## src/rtl/pulse_train_gen.sv

```systemverilog
// Multi-channel pulse-train generator: per-channel programmable width and period,
// continuous or one-shot, with width/period changes deferred to the period boundary.
module pulse_train_gen #(
    parameter int CH = 2,
    parameter int CW = 4
) (
    input  logic          CLK,
    input  logic          RST,
    input  logic [CH-1:0] START,
    input  logic [CH-1:0] LOAD,
    input  logic [CW-1:0] W_PUL_N,
    input  logic [CW-1:0] W_PER_N,
    input  logic          MODE,
    output logic [CH-1:0] OUT,
    output logic [CH-1:0] RDY
);

    localparam logic [1:0] ST_IDLE = 2'd0;
    localparam logic [1:0] ST_RUN  = 2'd1;
    localparam logic [1:0] ST_DONE = 2'd2;

    for (genvar c = 0; c < CH; c++) begin : g_ch
        logic [1:0]    st_q, st_d;
        logic [CW-1:0] cnt_q, cnt_d;
        logic [CW-1:0] pul_q, pul_d;
        logic [CW-1:0] per_q, per_d;
        logic          mode_q, mode_d;
        logic [CW-1:0] sh_pul_q, sh_pul_d;
        logic [CW-1:0] sh_per_q, sh_per_d;
        logic          sh_mode_q, sh_mode_d;
        logic          pend_q, pend_d;
        logic          out_q, out_d;
        logic          rdy_q, rdy_d;
        logic          wrap;

        assign wrap = (cnt_q == per_q);

        always_comb begin
            st_d      = st_q;
            cnt_d     = cnt_q;
            pul_d     = pul_q;
            per_d     = per_q;
            mode_d    = mode_q;
            sh_pul_d  = sh_pul_q;
            sh_per_d  = sh_per_q;
            sh_mode_d = sh_mode_q;
            pend_d    = pend_q;

            case (st_q)
                ST_RUN: begin
                    if (wrap) begin
                        // A load on the wrap edge supersedes anything still pending.
                        if (LOAD[c]) begin
                            pul_d  = W_PUL_N;
                            per_d  = W_PER_N;
                            mode_d = MODE;
                        end else if (pend_q) begin
                            pul_d  = sh_pul_q;
                            per_d  = sh_per_q;
                            mode_d = sh_mode_q;
                        end
                        pend_d = 1'b0;
                        cnt_d  = '0;
                        // The mode that governed the finished period decides what follows.
                        if (mode_q) begin
                            st_d = ST_DONE;
                        end else if (!START[c]) begin
                            st_d = ST_IDLE;
                        end
                    end else begin
                        cnt_d = cnt_q + CW'(1);
                        if (LOAD[c]) begin
                            sh_pul_d  = W_PUL_N;
                            sh_per_d  = W_PER_N;
                            sh_mode_d = MODE;
                            pend_d    = 1'b1;
                        end
                    end
                end
                ST_DONE: begin
                    if (LOAD[c]) begin
                        pul_d  = W_PUL_N;
                        per_d  = W_PER_N;
                        mode_d = MODE;
                    end
                    if (!START[c]) begin
                        st_d = ST_IDLE;
                    end
                end
                default: begin
                    if (LOAD[c]) begin
                        pul_d  = W_PUL_N;
                        per_d  = W_PER_N;
                        mode_d = MODE;
                    end
                    if (START[c]) begin
                        st_d  = ST_RUN;
                        cnt_d = '0;
                    end
                end
            endcase

            // Output is derived from next-state values so it lines up with the count.
            out_d = (st_d == ST_RUN) && (cnt_d < pul_d);
            rdy_d = (st_d != ST_RUN);
        end

        always_ff @(posedge CLK or posedge RST) begin
            if (RST) begin
                st_q      <= ST_IDLE;
                cnt_q     <= '0;
                pul_q     <= '0;
                per_q     <= '1;
                mode_q    <= 1'b0;
                sh_pul_q  <= '0;
                sh_per_q  <= '1;
                sh_mode_q <= 1'b0;
                pend_q    <= 1'b0;
                out_q     <= 1'b0;
                rdy_q     <= 1'b1;
            end else begin
                st_q      <= st_d;
                cnt_q     <= cnt_d;
                pul_q     <= pul_d;
                per_q     <= per_d;
                mode_q    <= mode_d;
                sh_pul_q  <= sh_pul_d;
                sh_per_q  <= sh_per_d;
                sh_mode_q <= sh_mode_d;
                pend_q    <= pend_d;
                out_q     <= out_d;
                rdy_q     <= rdy_d;
            end
        end

        assign OUT[c] = out_q;
        assign RDY[c] = rdy_q;
    end

endmodule
```

## config.mk

```make
export PLATFORM = asap7
export DESIGN_NAME = pulse_train_gen
export DESIGN_NICKNAME = d
export VERILOG_FILES = /design/src/rtl/pulse_train_gen.sv
export SDC_FILE = /design/constraint.sdc
export NUM_CORES = 1
export LEC_CHECK = 0
export BUFFER_PORTS_ARGS = -buffer_cell BUFx2_ASAP7_75t_R
export CAP_MARGIN = 10
export CELL_PAD_IN_SITES_DETAIL_PLACEMENT = 0
export CELL_PAD_IN_SITES_GLOBAL_PLACEMENT = 2
export CORE_MARGIN = 0.5
export CORE_UTILIZATION = 42
export CORNER = TC
export DETAILED_ROUTE_END_ITERATION = 6
export GPL_TIMING_DRIVEN = 0
export PLACE_DENSITY = 0.84
export SLEW_MARGIN = 10
export SYNTH_ARGS = -nofsm -noshare
export SYNTH_HDL_FRONTEND = slang
export SYNTH_SLANG_ARGS = --single-unit
```

## constraint.sdc

```tcl
# times in ps, capacitances in fF
create_clock -name CLK -period 435 [get_ports CLK]
set_input_delay 65.25 -clock CLK [delete_from_list [all_inputs] [get_ports CLK]]
set_output_delay 65.25 -clock CLK [all_outputs]
set_load 0.5 [all_outputs]
```

==> results.sh, run 1 <==
export IMPL_syn_inst=352
export IMPL_clk_pin_slew_ps=31
export IMPL_drc=0
export IMPL_drt_iter0_drc=105
export IMPL_multi_input_area_um2=24.9
export IMPL_syn_area_per_cell_um2=0.141
export IMPL_cts_hold_buffers=0
export IMPL_tns_ps=0
export IMPL_vias_per_cell=6.39
export IMPL_regToRegEndpoint="g_ch[0].sh_pul_q[3]"
export IMPL_synth_comb_area_leader="compound AO/OA/AOI/OAI gates"
export IMPL_status="completed"
export IMPL_cts_root_buf="BUFx4"
export IMPL_synth_compound_area_share=0.222
export IMPL_cts_made_buffers=5
export IMPL_num_vias=3265
export IMPL_final_antenna_net_count=0
export IMPL_die_w_um=11.9
export IMPL_fin_crit_sh=0.797
export IMPL_hold_path_class="in2async"
export IMPL_grt_pass1_vias=2992
export IMPL_rsz0062_at_grt="false"
export IMPL_seq_area_um2=20.5
export IMPL_worst_slack_ps=88.1
export IMPL_clockBufferDepth=2
export IMPL_ioPinCount=19
export IMPL_avgRoutedWirePerCell_um=1.76
export IMPL_cp_start_kind="flip-flop"
export IMPL_synthXorXnorAreaFrac=0.0651
export IMPL_coreArea_um2=117
export IMPL_r2r_slack_ps=88
export IMPL_ys_ff_latch=54
export IMPL_ir_worst_vdd_mv=6.83
export IMPL_finalCriticalPeriod_ps=347
export IMPL_grt_total_usage=0.0843
export IMPL_arrival_ps=389
export IMPL_relSlewSlack=0.748
export IMPL_firstDrtPassIters=4
export IMPL_drt_total_wl_um=899
export IMPL_worstMarginPinSlew_ps=80.7
export IMPL_yosys_area_share_simple=0.201
export IMPL_cts_tree="built"
export IMPL_endpoint_kind="flip-flop"
export IMPL_syn_area_um2=49.7
export IMPL_nFillCells=620
export IMPL_finalHoldViolCount=0
export IMPL_powerDensity_mw_per_mm2=17700
export IMPL_yosysSeqAreaShare=0.412
export IMPL_synth_distinct_cells=43
export IMPL_cellLeakagePower_uw=0.0385
export IMPL_diodes=0
export IMPL_dieArea_um2=141
export IMPL_areaGrowthSynthToFinish_pct=14.6
export IMPL_finClkSkew_ps=4.41
export IMPL_crit_required_ps=477
export IMPL_regToRegStartpoint="g_ch[0].cnt_q[1]"
export IMPL_initial_core_util=0.426
export IMPL_drive_gt1_frac=0.357
export IMPL_fmax_mhz=2880
export IMPL_hpwlAfterDp_um=668
export IMPL_dp_slack_ps=94.0
export IMPL_postSynth_asyncResetShare=1.00
export IMPL_critPathKind="reg2reg"
export IMPL_grt_max_degree=25
export IMPL_io_buffers=17
export IMPL_synthFlopType="DFFASRHQNx1"
export IMPL_postCtsSetupBuffers=0
export IMPL_grt_pass1_wl_um=1480
export IMPL_cp_max_fo=10
export IMPL_drv_cap=0
export IMPL_slew_viol_final=0
export IMPL_finalSetupViolations=0
export IMPL_rr_worst_depth=9
export IMPL_rows=40
export IMPL_synth_fa_ha_area_frac=0.0120
export IMPL_clk_latency_ps=60
export IMPL_ys_warn_count=1
export IMPL_die_y_um=11.9
export IMPL_gp_routability_congestion=0.548
export IMPL_h_tree_depth=2
export IMPL_cts_resized=0
export IMPL_hold_worst_slack_ps=9.57
export IMPL_nets=447
export IMPL_overflow=0
export IMPL_clock_sinks=54
cell families (layout without fill, tap and decap cells):
| family | Yosys count | count (layout) |
|---|---|---|
| flops | 54 | 54 |
| fa+ha+maj | 4 | 4 |
| xor+xnor | 20 | 20 |
| simple gates | 110 | 110 |
| compound gates | 94 | 94 |
| buf+inv | 69 | 95 |
| other cells | 1 | 54 |
metrics by stage:
stage               power, µW   util  instances  cell area (µm²)
global placement          937  0.477        502             55.6
global route             1050  0.488        511             56.9
CTS                      1010  0.488        511             56.9
floorplan                 874      -        405             52.0
finish                   1010  0.488        511             56.9
detailed placement        942  0.482        504             56.2
placed cells by master, fill, tap and decap left out, types with 3 or more instances in the layout:
cell          n
DFFASRHQNx1  54
TIEHIx1      54
NAND2x1      51
OA21x2       44
INVx1        41
BUFx2        34
OR3x1        18
AO21x1       12
OA211x2      12
XNOR2x2      11
AND2x2       11
NOR2x1        8
XOR2x2        7
AND3x1        6
OR4x1         5
BUFx6f        5
BUFx4         5
AND4x1        4
AO22x1        4
OA31x2        4
BUFx3         3
AOI22x1       3
MAJx2         3
layer usage:
metal / routed length (µm) / track usage / up-vias
M7: 0 / 0 / -
M4: 41 / 0.0157 / 13
M1: - / - / 1274
M2: 416 / 0.221 / 1865
M5: 11 / 0.0177 / 0
M3: 429 / 0.160 / 113
M6: 0 / 0 / 0
synth_stat cells (2+ instances only):
master | count | area share
OA211x2 | 12 | 0.028
AO32x1 | 2 | 0.0047
NAND2x1 | 51 | 0.090
INVx1 | 42 | 0.037
XNOR2x2 | 11 | 0.035
XOR2x1 | 2 | 0.0070
MAJx2 | 3 | 0.0079
OA21x2 | 44 | 0.090
AND3x1 | 6 | 0.011
DFFASRHQNx1 | 54 | 0.41
BUFx3 | 3 | 0.0053
OAI21x1 | 2 | 0.0047
AO221x1 | 2 | 0.0059
NOR2x1 | 8 | 0.014
OAI22x1 | 2 | 0.0059
AND4x1 | 4 | 0.0082
OA31x2 | 4 | 0.018
AO22x1 | 4 | 0.011
OR3x1 | 18 | 0.032
OR4x1 | 5 | 0.010
AOI22x1 | 3 | 0.0088
OR2x2 | 2 | 0.0035
AND2x2 | 11 | 0.019
XOR2x2 | 7 | 0.023
BUFx6f | 5 | 0.015
AO21x1 | 12 | 0.021
BUFx2 | 17 | 0.025
worst max path at each step:
| stage | startpoint | to | slack (ps) | cells after the start |
|---|---|---|---|---|
| after CTS | g_ch[0].cnt_q[1] | g_ch[0].sh_pul_q[3] | 94 | 9 |
| after detailed placement | g_ch[0].cnt_q[2] | g_ch[0].sh_pul_q[3] | 94 | 8 |
| after global placement | RST | g_ch[1].sh_per_q[3] | 51 | 2 |
| after floorplan | g_ch[1].cnt_q[2] | g_ch[1].out_q | 112 | 8 |
| final | g_ch[0].cnt_q[1] | g_ch[0].sh_pul_q[3] | 88 | 9 |
| after global routing | g_ch[0].cnt_q[0] | g_ch[0].sh_pul_q[3] | 78 | 9 |
state kept, by name, indices dropped and copies added (netlist names):
register        cells
g_ch.pend_q         2
g_ch.sh_mode_q      2
g_ch.st_q           4
g_ch.per_q          8
g_ch.out_q          2
g_ch.cnt_q          8
g_ch.mode_q         2
g_ch.pul_q          8
g_ch.sh_per_q       8
g_ch.rdy_q          2
g_ch.sh_pul_q       8
final cells by class:
| class | instances | area share |
|---|---|---|
| inverters | 43 | 0.0335 |
| clock inverters | 2 | 0.00307 |
| plain buffers | 26 | 0.0423 |
| repair buffers | 19 | 0.0330 |
| flip-flops and latches | 54 | 0.360 |
| tie cells | 54 | 0.0415 |
| clock buffers | 5 | 0.00896 |
| well taps | 80 | 0.0410 |
| multi-input cells | 228 | 0.437 |
power breakdown:
| part | internal [µW] | leakage, µW | switching, µW |
|---|---|---|---|
| Sequential | 255 | 0.00981 | 59.3 |
| Clock | 23.4 | 0.000801 | 48.1 |
| Combinational | 340 | 0.0279 | 283 |
| Total | 618 | 0.0385 | 391 |
critical path, cell delays in order (launching register included):
cell and delay, ps:
DFFASRHQNx1 60, BUFx3 28, XNOR2x2 31, AND4x1 35, BUFx3 31, OR3x1 22
BUFx2 36, BUFx2 44, NOR2x1 19, AOI21x1 15
Note: power is estimated with default switching activity, not from simulation.
==> run 2: changes to the inputs <==
CORE_UTILIZATION = 38   (was 42)
PLACE_DENSITY = 0.81   (was 0.84)
clock period = 300 ps   (was 435 ps; I/O delays follow)
==> run 2 against run 1 <==
The flow now finishes with violations (negative setup slack). Clock-buffer cell count rose by 3. Register-to-register slack worse by 100 ps. Via count up 4.6%. Routed wire length is 4.0% higher. Critical path depth unchanged. Sequential share of layout area fell by 1.4 points. Setup slack lost 100 ps. Sequential cell count stayed put. Clock skew decreased by 0.27 ps.
==> results.sh, run 2 (same netlist as run 1, synthesis figures left out) <==
export IMPL_hpwlAfterDp_um=675
export IMPL_violations="negative setup slack"
export IMPL_clk_latency_ps=60
export IMPL_final_cells=531
export IMPL_crit_required_ps=357
export IMPL_final_area_um2=59.3
export IMPL_die_w_um=12.4
export IMPL_critPathKind="reg2reg"
export IMPL_cts_hold_buffers=0
export IMPL_dieArea_um2=155
export IMPL_slew_viol_final=0
export IMPL_hold_worst_slack_ps=2.02
export IMPL_utilization=0.459
export IMPL_nets=462
export IMPL_post_dp_cell_area_um2=56.4
export IMPL_drt_total_wl_um=935
export IMPL_worstMarginPinSlew_ps=99.0
export IMPL_clk_pin_slew_ps=30
export IMPL_grt_total_usage=0.0798
export IMPL_clock_sinks=54
export IMPL_drive_gt1_frac=0.400
export IMPL_cts_root_buf="BUFx4"
export IMPL_avgRoutedWirePerCell_um=1.76
export IMPL_fin_crit_sh=1.05
export IMPL_rsz0062_at_grt="true"
export IMPL_drv_cap=0
export IMPL_firstDrtPassIters=3
export IMPL_relSlewSlack=0.691
export IMPL_hold_path_class="in2async"
export IMPL_ir_worst_vdd_mv=6.85
export IMPL_grt_pass1_vias=3087
export IMPL_io_buffers=17
export IMPL_cp_start_kind="flip-flop"
export IMPL_cp_startpoint="g_ch[1].cnt_q[0]"
export IMPL_regToRegEndpoint="g_ch[1].out_q"
export IMPL_die_y_um=12.4
export IMPL_finClkSkew_ps=4.14
export IMPL_final_antenna_net_count=0
export IMPL_status="finished, violations left"
export IMPL_fmax_mhz=3160
export IMPL_finalSetupViolations=7
export IMPL_clockBufferDepth=2
export IMPL_tns_ps=-67.6
export IMPL_drc=0
export IMPL_cp_max_fo=7
export IMPL_vias_per_cell=6.43
export IMPL_powerDensity_mw_per_mm2=26200
export IMPL_worst_slack_ps=-16.0
export IMPL_gp_routability_congestion=0.524
export IMPL_rows=42
export IMPL_coreArea_um2=129
export IMPL_endpoint="g_ch[1].out_q"
export IMPL_cellLeakagePower_uw=0.0426
export IMPL_cts_tree="built"
export IMPL_rr_worst_depth=9
export IMPL_overflow=0
export IMPL_regToRegStartpoint="g_ch[1].cnt_q[0]"
export IMPL_diodes=0
export IMPL_endpoint_kind="flip-flop"
export IMPL_finalHoldViolCount=0
export IMPL_dp_cells=508
export IMPL_finalCriticalPeriod_ps=316
export IMPL_nFillCells=679
export IMPL_num_vias=3414
export IMPL_initial_core_util=0.385
export IMPL_drt_iter0_drc=89
export IMPL_h_tree_depth=2
export IMPL_areaGrowthSynthToFinish_pct=19.3
export IMPL_arrival_ps=373
export IMPL_ioPinCount=19
export IMPL_grt_max_degree=22
export IMPL_r2r_slack_ps=-16
export IMPL_final_cell_mix="DFFASRHQNx1 (54), TIEHIx1 (54), NAND2x1 (47)"
export IMPL_grt_pass1_wl_um=1540
export IMPL_cts_made_buffers=5
[run 2: worst min path at each step]
stage	from	endpoint	slack (ps)
floorplan	W_PUL_N[3]	g_ch[0].sh_pul_q[3]	51
global placement	g_ch[0].sh_pul_q[3]	g_ch[0].sh_pul_q[3]	58
detailed placement	g_ch[0].sh_pul_q[3]	g_ch[0].sh_pul_q[3]	59
CTS	RST	g_ch[1].st_q[0]	3
global route	RST	g_ch[0].out_q	3
finish	RST	g_ch[1].st_q[0]	2
[run 2: layout make-up]
type / instances / area [µm²] / share of cell area
Timing Repair Buffer: 39 / 3.66 / 0.0617
Tap cell: 84 / 2.45 / 0.0413
Buffer: 21 / 2.13 / 0.0359
Inverter: 43 / 1.91 / 0.0322
Clock buffer: 8 / 0.962 / 0.0162
Multi-Input combinational cell: 228 / 25.4 / 0.428
Sequential cell: 54 / 20.5 / 0.345
Tie cell: 54 / 2.36 / 0.0398
[run 2: routing by layer]
layer	routed length (µm)	vias up	track usage	share of wire
M4	47	10	0.0153	0.050
M6	0	0	0	0
M7	0	-	0	0
M2	445	1976	0.215	0.48
M5	12	0	0.0160	0.013
M3	430	123	0.147	0.46
M1	-	1305	-	-
[run 2: timing repair]
action                     CTS  global route
setup buffers               16             3
resized for setup           15             5
pin swaps                    6            10
cloned                       1             0
hold endpoints to repair     0             0
setup endpoints to repair   30            21
[run 2: stage by stage]
| step | setup slack [ps] | total power, µW |
|---|---|---|
| 2_1_floorplan | -19.8 | 1270 |
| 3_3_place_gp | -66.5 | 1360 |
| 3_5_place_dp | -32.2 | 1370 |
| 4_1_cts | -16.4 | 1540 |
| 5_1_grt | -24.5 | 1620 |
| 6_report | -16.0 | 1550 |
[run 2: worst max-delay path: stages (launching register included)]
cell         delay (ps)
DFFASRHQNx1          66
BUFx6f               25
XOR2x1               24
OR4x1                42
BUFx6f               23
BUFx6f               18
OR4x1                40
NAND2x1              19
OA222x2              36
AOI211x1             17
[run 2: power by group]
part           leakage [µW]  switching, µW  internal (µW)
combinational        0.0316            433            542
clock               0.00121           66.8           58.8
sequential          0.00981           84.1            369
total                0.0426            584            970
==> run 3: changes to the inputs <==
HOLD_SLACK_MARGIN = 2.0   (was unset)
SKIP_CTS_REPAIR_TIMING = 1   (was unset)
SLEW_MARGIN = 25   (was 10)
==> run 3 against run 2 <==
The run still ends with negative setup slack unresolved. Non-clock buffer count is 17 higher. Clock skew is 0.20 ps higher. Core utilization increased by 1.6 points. Total power up 4.1%. Design area rose by 3.6%. Via count grew 3.0%. Highest routed layer unchanged.
==> results.sh, run 3 (same netlist as run 1, synthesis figures left out) <==
export IMPL_worstPathCellList="BUFx6f -> XOR2x1 -> OR4x1 -> BUFx3 -> BUFx6f -> OR4x1 -> NAND2x1 -> OA222x2 -> AOI211x1"
export IMPL_hpwlAfterDp_um=675
export IMPL_cts_made_buffers=5
export IMPL_final_cell_mix="DFFASRHQNx1 (54), TIEHIx1 (54), NAND2x1 (47)"
export IMPL_ir_worst_vdd_mv=6.53
export IMPL_clockBufferDepth=2
export IMPL_finClkSkew_ps=4.33
export IMPL_gp_routability_congestion=0.524
export IMPL_vias_per_cell=6.41
export IMPL_num_vias=3517
export IMPL_slew_viol_final=0
export IMPL_drv_cap=0
export IMPL_worstMarginPinSlew_ps=80.6
export IMPL_h_tree_depth=2
export IMPL_status="finished, violations left"
export IMPL_final_area_um2=61.4
export IMPL_hold_worst_slack_ps=6.57
export IMPL_arrival_ps=384
export IMPL_cts_tree="built"
export IMPL_regToRegStartpoint="g_ch[1].cnt_q[0]"
export IMPL_relSlewSlack=0.748
export IMPL_finalCriticalPeriod_ps=326
export IMPL_crit_required_ps=358
export IMPL_dieArea_um2=155
export IMPL_grt_pass1_vias=2988
export IMPL_whs_path_depth=3
export IMPL_cp_max_fo=6
export IMPL_fin_crit_sh=1.09
export IMPL_cellLeakagePower_uw=0.0458
export IMPL_rows=42
export IMPL_final_antenna_net_count=0
export IMPL_hold_path_class="in2reg"
export IMPL_post_dp_cell_area_um2=56.5
export IMPL_fmax_mhz=3070
export IMPL_die_w_um=12.4
export IMPL_cpMaxStageDelayCell="DFFASRHQNx1"
export IMPL_diodes=0
export IMPL_min_delay_start="W_PUL_N[3]"
export IMPL_worst_slack_ps=-25.8
export IMPL_io_buffers=17
export IMPL_cp_start_kind="flip-flop"
export IMPL_rsz0062_at_grt="true"
export IMPL_path_delay_family="simple AND/OR/NAND/NOR gates"
export IMPL_powerDensity_mw_per_mm2=26300
export IMPL_drt_total_wl_um=976
export IMPL_grt_pass1_wl_um=1500
export IMPL_cp_startpoint="g_ch[1].cnt_q[0]"
export IMPL_clk_pin_slew_ps=32
export IMPL_rr_worst_depth=9
export IMPL_critPathKind="reg2reg"
export IMPL_violations="negative setup slack"
export IMPL_whs_endpoint="g_ch[0].sh_pul_q[3]"
export IMPL_endpoint_kind="flip-flop"
export IMPL_overflow=0
export IMPL_clock_sinks=54
export IMPL_grt_total_usage=0.0776
export IMPL_wl_m4_um=62
export IMPL_finalHoldViolCount=0
export IMPL_drc=0
export IMPL_ioPinCount=19
export IMPL_drt_iter0_drc=72
export IMPL_max_stage_delay_ps=65
export IMPL_regToRegEndpoint="g_ch[1].out_q"
export IMPL_finalSetupViolations=12
export IMPL_areaGrowthSynthToFinish_pct=23.6
export IMPL_drive_gt1_frac=0.424
export IMPL_firstDrtPassIters=4
export IMPL_avgRoutedWirePerCell_um=1.78
export IMPL_cp_num_buf_inv=3
export IMPL_nets=480
export IMPL_coreArea_um2=129
export IMPL_r2r_slack_ps=-26
export IMPL_cts_root_buf="BUFx4"
export IMPL_m2_length_um=445
export IMPL_m3WireLength_um=458
export IMPL_die_y_um=12.4
export IMPL_grt_max_degree=26
export IMPL_initial_core_util=0.385
export IMPL_cp_depth=9
export IMPL_clk_latency_ps=61
==> run 3: changes by cell type in the layout (fill, tap and decap cells not counted), moves of 2 or more <==
cell     before  now
BUFx2        28   31
BUFx12f       0    2
BUFx6f        8   11
BUFx3        22   29
==> run 3: area by class of cell <==
cell class	instances	area (µm²)
Buffer	23	2.77
Clock buffer	6	0.714
Clock inverter	2	0.190
Fill cell	671	67.8
Inverter	43	1.92
Multi-Input combinational cell	229	25.5
Sequential cell	54	20.5
Tap cell	84	2.45
Tie cell	54	2.36
Timing Repair Buffer	54	5.09
==> run 3: worst max-delay path by stage <==
stage | end | slack, ps
floorplan | g_ch[1].out_q | -20
global placement | g_ch[0].sh_per_q[0] | -66
detailed placement | g_ch[1].out_q | -33
CTS | g_ch[1].sh_per_q[0] | -31
global route | g_ch[1].out_q | -36
finish | g_ch[1].out_q | -26
==> run 3: per-stage QoR <==
stage / setup TNS, ps / power (µW) / cells / setup WS [ps] / utilization
2_1_floorplan: -19.8 / 1270 / 405 / -19.8 / -
3_3_place_gp: -1635 / 1360 / 506 / -66.5 / 0.432
3_5_place_dp: -493 / 1370 / 508 / -33.0 / 0.437
4_1_cts: -679 / 1490 / 516 / -31.5 / 0.444
5_1_grt: -232 / 1680 / 549 / -36.0 / 0.475
6_report: -120 / 1620 / 549 / -25.8 / 0.475
==> run 3: report_power, final <==
part / switching, µW / total [µW] / internal, µW
Clock: 73.5 / 122 / 48.3
Combinational: 447 / 1040 / 593
Sequential: 85.6 / 455 / 369
==> run 3: routing by layer <==
metal  GRT usage  up-vias  part of all wire
M6             0        0                 0
M7             0        -                 0
M5        0.0152        0             0.011
M4        0.0158       12             0.064
M2         0.204     2023              0.46
M1             -     1343                 -
M3         0.146      139              0.47
==> run 3: worst min-delay path, delay by kind of cell <==
family	cells	cell delay (ps)
compound gates	1	8
buf+inv	1	20
simple gates	1	13
